<file path="config.mk">
export PLATFORM = ihp-sg13g2
export DESIGN_NAME = alu_share_ctrl
export DESIGN_NICKNAME = d
export VERILOG_FILES = /design/src/rtl/alu_share_ctrl.sv
export SDC_FILE = /design/constraint.sdc
export NUM_CORES = 1
export LEC_CHECK = 0
export ABC_AREA = 1
export BUFFER_PORTS_ARGS = -buffer_cell sg13g2_buf_2
export CAP_MARGIN = 10
export CELL_PAD_IN_SITES_DETAIL_PLACEMENT = 0
export CELL_PAD_IN_SITES_GLOBAL_PLACEMENT = 1
export CORE_ASPECT_RATIO = 1.2
export CORE_MARGIN = 17
export CORE_UTILIZATION = 25
export CTS_CLUSTER_SIZE = 4
export DETAILED_ROUTE_END_ITERATION = 12
export PLACE_DENSITY_LB_ADDON = 0.1
export SLEW_MARGIN = 10
export SYNTH_ARGS = -nofsm -noshare
export SYNTH_HDL_FRONTEND = slang
export SYNTH_SLANG_ARGS = --single-unit
</file>
<file path="constraint.sdc">
create_clock -name clk -period 1.3 [get_ports clk]
set_input_delay 0.195 -clock clk [delete_from_list [all_inputs] [get_ports clk]]
set_output_delay 0.195 -clock clk [all_outputs]
set_load 0.005 [all_outputs]
</file>
<file path="src/rtl/alu_share_ctrl.sv">
// alu_share_ctrl: arbitrates one shared ALU between the execute-stage
// requester (A) and the address/aux requester (B). It owns the carry/zero
// flag registers, evaluates conditional-execution predicates against them,
// and returns a registered result one cycle after each grant.
module alu_share_ctrl #(
  parameter int W = 16
) (
  input  logic         clk,
  input  logic         reset,
  input  logic         hold,

  input  logic         a_valid,
  output logic         a_ready,
  input  logic [W-1:0] a_in1,
  input  logic [W-1:0] a_in2,
  input  logic         a_op,
  input  logic [1:0]   a_cond,

  input  logic         b_valid,
  output logic         b_ready,
  input  logic [W-1:0] b_in1,
  input  logic [W-1:0] b_in2,
  input  logic         b_op,
  input  logic [1:0]   b_cond,

  output logic [W-1:0] alu_in1,
  output logic [W-1:0] alu_in2,
  output logic         alu_op,
  input  logic [W-1:0] alu_out,
  input  logic         alu_zero,
  input  logic         alu_carry,

  output logic         rsp_valid,
  output logic         rsp_id,
  output logic         rsp_exec,
  output logic [W-1:0] rsp_data,

  output logic         flag_c,
  output logic         flag_z,
  input  logic         flag_ld,
  input  logic         flag_c_in,
  input  logic         flag_z_in
);

  // Predicate encodings; COND_NEVER is the reserved code, which squashes.
  typedef enum logic [1:0] {
    COND_ALWAYS = 2'b00,
    COND_C      = 2'b01,
    COND_Z      = 2'b10,
    COND_NEVER  = 2'b11
  } cond_e;

  localparam logic OP_ADD = 1'b0;

  logic  ptr_b;     // 1: B wins the next contended cycle, 0: A wins
  logic  gnt_a;
  logic  gnt_b;
  logic  gnt;
  cond_e sel_cond;
  logic  pred;
  logic  exec;

  // Grant: round-robin on contention, nothing while stalled or in reset.
  // NOTE: every output of a combinational block gets a default first, so no
  // path leaves a variable unassigned and no latch is inferred.
  always_comb begin
    gnt_a = 1'b0;
    gnt_b = 1'b0;
    if (!reset && !hold) begin
      if (a_valid && b_valid) begin
        gnt_a = !ptr_b;
        gnt_b = ptr_b;
      end else begin
        gnt_a = a_valid;
        gnt_b = b_valid;
      end
    end
  end

  assign a_ready = gnt_a;
  assign b_ready = gnt_b;
  assign gnt     = gnt_a | gnt_b;

  // Operand mux toward the ALU; drives zeros when nobody is granted.
  always_comb begin
    alu_in1 = '0;
    alu_in2 = '0;
    alu_op  = OP_ADD;
    if (gnt_a) begin
      alu_in1 = a_in1;
      alu_in2 = a_in2;
      alu_op  = a_op;
    end else if (gnt_b) begin
      alu_in1 = b_in1;
      alu_in2 = b_in2;
      alu_op  = b_op;
    end
  end

  // The predicate uses the flags as they stand at the start of the grant
  // cycle, so back-to-back ops observe the previous op's update.
  assign sel_cond = cond_e'(gnt_b ? b_cond : a_cond);

  // Predicate evaluation against the architectural flags.
  always_comb begin
    pred = 1'b0;
    unique case (sel_cond)
      COND_ALWAYS: pred = 1'b1;
      COND_C:      pred = flag_c;
      COND_Z:      pred = flag_z;
      COND_NEVER:  pred = 1'b0;
      default:     pred = 1'b0;
    endcase
  end

  assign exec = gnt & pred;

  // Round-robin pointer: moves away from whoever was just granted.
  // NOTE: sequential state uses nonblocking assignments so every register
  // samples pre-edge values regardless of statement order.
  always_ff @(posedge clk or posedge reset) begin
    if (reset) begin
      ptr_b <= 1'b0;
    end else if (gnt_a) begin
      ptr_b <= 1'b1;
    end else if (gnt_b) begin
      ptr_b <= 1'b0;
    end
  end

  // Response register: one-cycle pulse per grant, data zeroed when squashed.
  always_ff @(posedge clk or posedge reset) begin
    if (reset) begin
      rsp_valid <= 1'b0;
      rsp_id    <= 1'b0;
      rsp_exec  <= 1'b0;
      rsp_data  <= '0;
    end else begin
      rsp_valid <= gnt;
      rsp_exec  <= exec;
      rsp_data  <= exec ? alu_out : '0;
      if (gnt) begin
        rsp_id <= gnt_b;
      end
    end
  end

  // Flag registers: an explicit restore overrides any executing op;
  // NAND never touches carry.
  always_ff @(posedge clk or posedge reset) begin
    if (reset) begin
      flag_c <= 1'b0;
      flag_z <= 1'b0;
    end else if (flag_ld) begin
      flag_c <= flag_c_in;
      flag_z <= flag_z_in;
    end else if (exec) begin
      flag_z <= alu_zero;
      if (alu_op == OP_ADD) begin
        flag_c <= alu_carry;
      end
    end
  end

  // At most one requester is ever granted in a cycle.
  a_grant_onehot: assert property (@(posedge clk) disable iff (reset)
    !(a_ready && b_ready));

endmodule

</file>
==> results_tabular.tex, run 1 <==
\begin{tabular}{lr}
\hline
Metric & Value \\
\hline
\multicolumn{2}{l}{\textbf{Yosys}} \\
Synthesized cell area & $\sim$2400 sq um \\
Prevailing post-synth register cell & sg13g2\_dfrbpq\_1 \\
Leading post-synthesis cells by instance count & sg13g2\_inv\_1 (41), sg13g2\_nand2\_1 (41), sg13g2\_o21ai\_1 (34), sg13g2\_dfrbpq\_1 (22), sg13g2\_nor2b\_2 (10) \\
Instance count of the mapped netlist & 186 \\
Synthesized Nets & $\sim$280 \\
Yosys warning count & 1 \\
Share of synthesized area occupied by flip-flops and latches & $\sim$45\% \\
Mean post-synth cell area & about 13 sq um \\
Area contributors post-synth & sg13g2\_dfrbpq\_1 (45\%), sg13g2\_o21ai\_1 (13\%), sg13g2\_nand2\_1 (12\%), sg13g2\_inv\_1 (9.3\%), sg13g2\_nor2b\_2 (5.3\%) \\
Area share of the largest cell type after synthesis & approximately 45\% \\
Distinct cells, synth & 23 \\
Post-synthesis sequential element count & 22 \\
Cell taking the most area after synthesis & sg13g2\_dfrbpq\_1 \\
\multicolumn{2}{l}{\textbf{Drt}} \\
Length of the first detailed-routing pass in iterations & 4 \\
Count of nets left with antenna violations after detail routing & 0 \\
Routed vias & 1582 \\
Sum of routed wire length over all layers & around 8300 microns \\
Number of remaining DRC errors & 0 \\
Wire length per cell after detailed routing & 23.4 microns \\
Iteration-0 DRC Markers & 78 \\
Average vias per placed instance & between 4 and 5 \\
\multicolumn{2}{l}{\textbf{GRT}} \\
Wire length of the first global-routing pass & $\sim$12000 microns \\
Number of antenna violations at the first check in global routing & 0 \\
Maximum number of pins on one net before global-route repair & 9 \\
Congestion Overflow GR & 0 \\
Via count of the first global-routing pass & between 1500 and 2000 \\
Total global routing track utilization & 6.33\% \\
\multicolumn{2}{l}{\textbf{Place}} \\
Half-perimeter wire length of the detailed placement result & $\sim$7300 microns \\
Gpl congestion & about 0.58 \\
Placed Area & 3860 sq um \\
Port Buffers & 151 \\
\multicolumn{2}{l}{\textbf{Floorplanning}} \\
Number of ports placed on the die boundary & 152 \\
Die area & roughly 17000 sq um \\
Y dimension of the die & around 140 microns \\
Taps Inserted & 0 \\
Die W & between 100 and 150 microns \\
Floorplan core area & between 9000 and 10000 sq um \\
Row count & 27 \\
Initial standard-cell utilization of the core & a little over a quarter \\
\multicolumn{2}{l}{\textbf{Flow run}} \\
Max-cap violation count & 0 \\
\multicolumn{2}{l}{\textbf{Layout}} \\
Share of final-layout standard cells stronger than drive strength 1 & slightly above 50\% \\
Fillers & between 600 and 700 \\
Layout overhead on the synthesized area & 65.4\% \\
Post-route cell area & between 3000 and 4000 sq um \\
Final nets & about 450 \\
Ant. Diodes & 0 \\
\multicolumn{2}{l}{\textbf{Clock tree}} \\
Number of sinks driven by the clock tree & 22 \\
Clock slew at reported path FFs & approximately 0.040 ns \\
H-tree depth & 2 \\
Number of buffers created by CTS & 5 \\
Post-CTS setup buffers & 0 \\
CTS Hold Buffers Added & 0 \\
Master cell of the clock root buffer & sg13g2\_buf\_4 \\
Source-to-sink clock delay at the later pin of the worst-skew pair & between 0.15 and 0.2 ns \\
Buffer levels on the longest clock path & 2 \\
Clock tree from TritonCTS & built \\
\multicolumn{2}{l}{\textbf{Timing}} \\
Shortest clock period the worst path allows after layout & 1.20 ns \\
Worst slew margin & about nine tenths \\
Setup repair after global routing missed its margin & yes \\
Slew @ Worst Pin & around 0.22 ns \\
Hold WS & $\sim$0.15 ns \\
Final Hold Viols & 0 \\
Count of endpoints failing setup in the final report & 0 \\
Number of max-fanout violations in the final report & 0 \\
Maximum clock frequency & 836 MHz \\
Number of pins with negative max-slew slack in the final report & 0 \\
Final critical-path share of the clock period & just over 90\% \\
Worst clock skew on the final layout & between 0.003 and 0.004 ns \\
\multicolumn{2}{l}{\textbf{Worst setup path}} \\
Setup slack of the worst register-to-register path & approximately 0.15 ns \\
Launching element type of the critical path & flop \\
Endpoint type of the worst setup path & primary output \\
Data required time of the worst path & approximately 1.1 ns \\
Category of the most critical setup path & reg -> out \\
Worst-path fanout max & 8 \\
Crit path DAT & 1.00 ns \\
\multicolumn{2}{l}{\textbf{Power and ir drop}} \\
Power density normalized to cell area & 392 nW/um\^{}2 \\
Leakage power figure & about 340 nW \\
Worst vdd ir & approximately 6 mV \\
\multicolumn{2}{l}{\textbf{Status}} \\
Status & finished clean \\
\multicolumn{2}{l}{\textbf{Hold path}} \\
Hold Crit Class & in -> reg \\
\hline
\end{tabular}
[stage by stage]
stage               util [%]  setup slack (ns)  power, mW  TNS [ns]  cells
finish                  43.7             0.104       1.56         0    355
global route            43.7          -0.00617       1.64  -0.00617    355
CTS                     43.3            0.0151       1.57         0    355
detailed placement      42.3            0.0752       1.28         0    348
global placement        42.3            0.0860       1.28         0    348
floorplan                  -             0.303       1.10         0    186
[power by group]
part | total, mW | internal, mW | switching (mW)
logic | 0.301 | 0.175 | 0.126
clock network | 0.289 | 0.146 | 0.142
registers | 0.973 | 0.962 | 0.0112
total | 1.56 | 1.28 | 0.280
[cell type report]
cell class | count | area [sq um] | area share [%]
clock buffers | 5 | 72.6 | 1.82
multi-input cells | 111 | 994 | 25.0
repair buffers | 171 | 1580 | 39.7
clock inverters | 2 | 10.9 | 0.273
inverters | 44 | 249 | 6.24
flip-flops and latches | 22 | 1080 | 27.0
[layer usage]
layer / routed length (microns) / vias to the layer above / track usage [%]
Metal3: 3670 / 6 / 10.2
Metal4: 7 / 0 / 0
Metal1: - / 919 / -
Metal5: 0 / - / 0
Metal2: 4630 / 657 / 15.9
[flip-flops by register name, summed over array words and instances, names as in the netlist]
| register | count |
|---|---|
| rsp_id | 1 |
| rsp_exec | 1 |
| ptr_b | 1 |
| flag_z | 1 |
| flag_c | 1 |
| rsp_valid | 1 |
| rsp_data | 16 |
[worst paths after layout]
kind | start | endpoint | cells after the start
setup reg to reg | ptr_b | rsp_data[9] | 10
setup / recovery | ptr_b | alu_in2[4] | 7
max in group asynchronous | reset | rsp_data[7] | 3
hold reg to reg | ptr_b | ptr_b | 2
hold / removal | alu_out[4] | rsp_data[4] | 2
min in group asynchronous | reset | ptr_b | 2
[kinds of logic after synthesis]
family                 after synthesis  synth area share, %
AND/OR/NAND/NOR                     72                 25.7
flip-flops                          22                 44.7
AO/OA/AOI/OAI                       38                 14.8
buffers and inverters               53                 14.1
multiplexers                         1                0.753
[layout by cell type (no fill, tap or decap)]
cell type          n
sg13g2_inv_4       1
sg13g2_buf_1      10
sg13g2_and2_2      1
sg13g2_nor2_2      1
sg13g2_nor2_1      1
sg13g2_o21ai_1    34
sg13g2_a21o_1      1
sg13g2_nor3_1      1
sg13g2_dfrbpq_1   22
sg13g2_nand2_1    41
sg13g2_nand2_2     2
sg13g2_a21oi_1     1
sg13g2_a22oi_1     1
sg13g2_inv_2       2
sg13g2_inv_1      43
sg13g2_a21oi_2     1
sg13g2_nor2b_2    10
sg13g2_nor2b_1     7
sg13g2_buf_2     154
sg13g2_buf_8       1
sg13g2_mux2_1      1
sg13g2_buf_4      11
sg13g2_nand3_1     8
[timing repair]
action / 4_1_cts / 5_1_grt
pin swaps: 0 / 0
endpoints found under the setup margin: 16 / 33
gates resized for setup: 2 / 11
[worst max-delay path: stages (launching register included)]
cell and delay (ns):
sg13g2_dfrbpq_1 0.19, sg13g2_a21oi_1 0.08, sg13g2_and2_2 0.14, sg13g2_buf_8 0.09, sg13g2_buf_1 0.10, sg13g2_nand2_1 0.07, sg13g2_o21ai_1 0.05, sg13g2_buf_2 0.10
Power figures use the tool's default switching activity.
==> inputs of run 2 (changes only) <==
Settings changed: ABC_AREA 1 to default.
==> run 2 against run 1 <==
Compared with the run above: clock power is essentially flat; sequential cell count did not move; total power hardly changed; cell area decreased by 2.1%; area after synthesis shrank 7.5%; clock skew fell by 0.00072 ns; global-route usage grew 0.20 points; combinational power up 2%; sequential power about the same; die area decreased by 5.6%; clock-buffer cell count unchanged.
==> results_tabular.tex, run 2 <==
\begin{tabular}{lr}
\hline
Metric & Value \\
\hline
\multicolumn{2}{l}{\textbf{Clock tree}} \\
Number of sinks driven by the clock tree & 22 \\
Source-to-sink clock delay at the later pin of the worst-skew pair & approximately 0.19 ns \\
Number of buffers created by CTS & 5 \\
Master cell of the clock root buffer & sg13g2\_buf\_4 \\
Clock tree from TritonCTS & built \\
H-tree depth & 2 \\
Clock slew at reported path FFs & 0.04 ns \\
Buffer levels on the longest clock path & 2 \\
\multicolumn{2}{l}{\textbf{Yosys}} \\
Instance count of the mapped netlist & 150 \\
Area share of the largest cell type after synthesis & between 40 and 50\% \\
Cell taking the most area after synthesis & sg13g2\_dfrbpq\_1 \\
Post-synthesis sequential element count & 22 \\
Share of synthesized area occupied by flip-flops and latches & approximately 48\% \\
Most frequently used cell type in the post-synthesis netlist & sg13g2\_inv\_1 \\
Leading post-synthesis cells by instance count & sg13g2\_inv\_1 (38), sg13g2\_a22oi\_1 (35), sg13g2\_dfrbpq\_1 (22), sg13g2\_and2\_1 (18), sg13g2\_buf\_1 (6) \\
Yosys warning count & 1 \\
Area contributors post-synth & sg13g2\_dfrbpq\_1 (48\%), sg13g2\_a22oi\_1 (17\%), sg13g2\_inv\_1 (9.3\%), sg13g2\_and2\_1 (7.3\%), sg13g2\_buf\_8 (2.1\%) \\
Synthesized cell area & between 2000 and 2500 sq um \\
Mean post-synth cell area & $\sim$15 sq um \\
Synthesized Nets & around 250 \\
Prevailing post-synth register cell & sg13g2\_dfrbpq\_1 \\
Distinct cells, synth & 22 \\
\multicolumn{2}{l}{\textbf{Place}} \\
Port Buffers & about 150 \\
Gpl congestion & 0.604 \\
Half-perimeter wire length of the detailed placement result & roughly 7000 microns \\
\multicolumn{2}{l}{\textbf{GRT}} \\
Wire length of the first global-routing pass & 11800 microns \\
Via count of the first global-routing pass & about 1700 \\
Congestion Overflow GR & 0 \\
Number of antenna violations at the first check in global routing & 0 \\
Maximum number of pins on one net before global-route repair & 9 \\
Total global routing track utilization & around 6.5\% \\
\multicolumn{2}{l}{\textbf{Timing}} \\
Count of endpoints failing setup in the final report & 0 \\
TNS Setup & 0 ns \\
Final Hold Viols & 0 \\
Worst clock skew on the final layout & $\sim$0.0029 ns \\
Number of pins with negative max-slew slack in the final report & 0 \\
Worst slew margin & roughly 93\% \\
Final critical-path share of the clock period & about 95\% \\
Maximum clock frequency & approximately 810 MHz \\
Setup repair after global routing missed its margin & yes \\
Slew @ Worst Pin & 0.184 ns \\
Shortest clock period the worst path allows after layout & 1.24 ns \\
Number of max-fanout violations in the final report & 0 \\
\multicolumn{2}{l}{\textbf{Worst setup path}} \\
Data required time of the worst path & $\sim$1.1 ns \\
Crit path DAT & between 1 and 1.5 ns \\
Category of the most critical setup path & reg -> out \\
Launching element type of the critical path & flop \\
Worst-path fanout max & 8 \\
Endpoint type of the worst setup path & primary output \\
\multicolumn{2}{l}{\textbf{Floorplanning}} \\
Initial standard-cell utilization of the core & a little over a quarter \\
Floorplan core area & approximately 8400 sq um \\
Number of ports placed on the die boundary & $\sim$150 \\
Die area & $\sim$17000 sq um \\
Y dimension of the die & 137 microns \\
Taps Inserted & 0 \\
Die W & around 120 microns \\
Row count & 26 \\
\multicolumn{2}{l}{\textbf{Layout}} \\
Share of final-layout standard cells stronger than drive strength 1 & 53.7\% \\
Most common cell after layout, fill and taps aside & sg13g2\_buf\_2 \\
Flip-flop count of the largest register after layout & 16 \\
Final nets & roughly 420 \\
Commonest non-fill, non-tap cells in the layout & sg13g2\_buf\_2 (155), sg13g2\_inv\_1 (40), sg13g2\_a22oi\_1 (35), sg13g2\_dfrbpq\_1 (21), sg13g2\_and2\_1 (18) \\
Layout overhead on the synthesized area & 75.0\% \\
Ant. Diodes & 0 \\
Top register by number of flip-flops & rsp\_data \\
\multicolumn{2}{l}{\textbf{Hold path}} \\
Hold Crit Class & in -> reg \\
\multicolumn{2}{l}{\textbf{Drt}} \\
Length of the first detailed-routing pass in iterations & 4 \\
Average vias per placed instance & 4.70 \\
Number of remaining DRC errors & 0 \\
Sum of routed wire length over all layers & between 7000 and 8000 microns \\
Iteration-0 DRC Markers & 85 \\
Count of nets left with antenna violations after detail routing & 0 \\
Wire length per cell after detailed routing & roughly 25 microns \\
Routed vias & about 1500 \\
\multicolumn{2}{l}{\textbf{Power and ir drop}} \\
Leakage power figure & about 310 nW \\
Total chip power & 1.56 mW \\
Power density normalized to cell area & $\sim$400 nW/um\^{}2 \\
Worst vdd ir & 5.98 mV \\
\multicolumn{2}{l}{\textbf{Status}} \\
Status & finished clean \\
\multicolumn{2}{l}{\textbf{Flow run}} \\
Max-cap violation count & 0 \\
\hline
\end{tabular}
run 2: per-layer routing:
layer	wire length [microns]	track usage [%]	vias up
Metal5	0	0	-
Metal4	7	0	0
Metal3	3930	11.5	4
Metal2	4020	14.9	651
Metal1	-	-	858
run 2: final timing paths:
path	slack, ns	depth (start not counted)	from	to
setup / recovery	0.06	7	ptr_b	alu_in2[2]
hold reg to reg	0.30	2	ptr_b	ptr_b
hold / removal	0.15	2	alu_out[1]	rsp_data[1]
setup reg to reg	0.15	7	ptr_b	rsp_data[15]
max in group asynchronous	0.69	3	reset	rsp_data[10]
min in group asynchronous	0.38	2	reset	ptr_b
run 2: what timing repair did:
item	4_1_cts	5_1_grt
hold buffers	0	0
pin swaps	1	10
endpoints found under the hold margin	0	0
setup buffers	1	3
resized for setup	1	13
setup endpoints to repair	9	33
run 2: stage by stage:
stage	utilization, %	instances	worst slack, ns	instance area (sq um)	hold slack [ns]
after detailed placement	44.1	311	0.0215	3710	0.294
after floorplan	-	150	0.210	2230	0.268
after global routing	46.4	322	-0.0415	3900	0.129
after CTS	45.2	319	0.0137	3800	0.143
final	46.4	322	0.0590	3900	0.146
after global placement	44.1	311	0.0722	3710	0.285
run 2: power breakdown:
group,switching [mW],internal (mW)
Combinational,0.122,0.184
Clock,0.141,0.146
Sequential,0.0125,0.959
Total,0.275,1.29
run 2: area by class of cell:
cell class / instances / area (sq um)
clock buffers: 5 / 72.6
clock inverters: 2 / 10.9
fillers: 544 / 4500
inverters: 38 / 207
multi-input cells: 81 / 838
flip-flops and latches: 22 / 1080
repair buffers: 174 / 1690
run 2: critical path, stage by stage (launching register included):
cell and delay [ns]:
sg13g2_dfrbpq_2 0.19, sg13g2_and2_1 0.09, sg13g2_nor4_2 0.18, sg13g2_buf_8 0.14, sg13g2_buf_1 0.07, sg13g2_a22oi_1 0.06, sg13g2_inv_1 0.04, sg13g2_buf_2 0.08
run 2: cells by family after synthesis:
group	synth area share, %
buffers and inverters	14.0
AOI/OAI and AO/OA	19.7
and+or+nand+nor	16.3
DFF	48.4
muxes	1.63
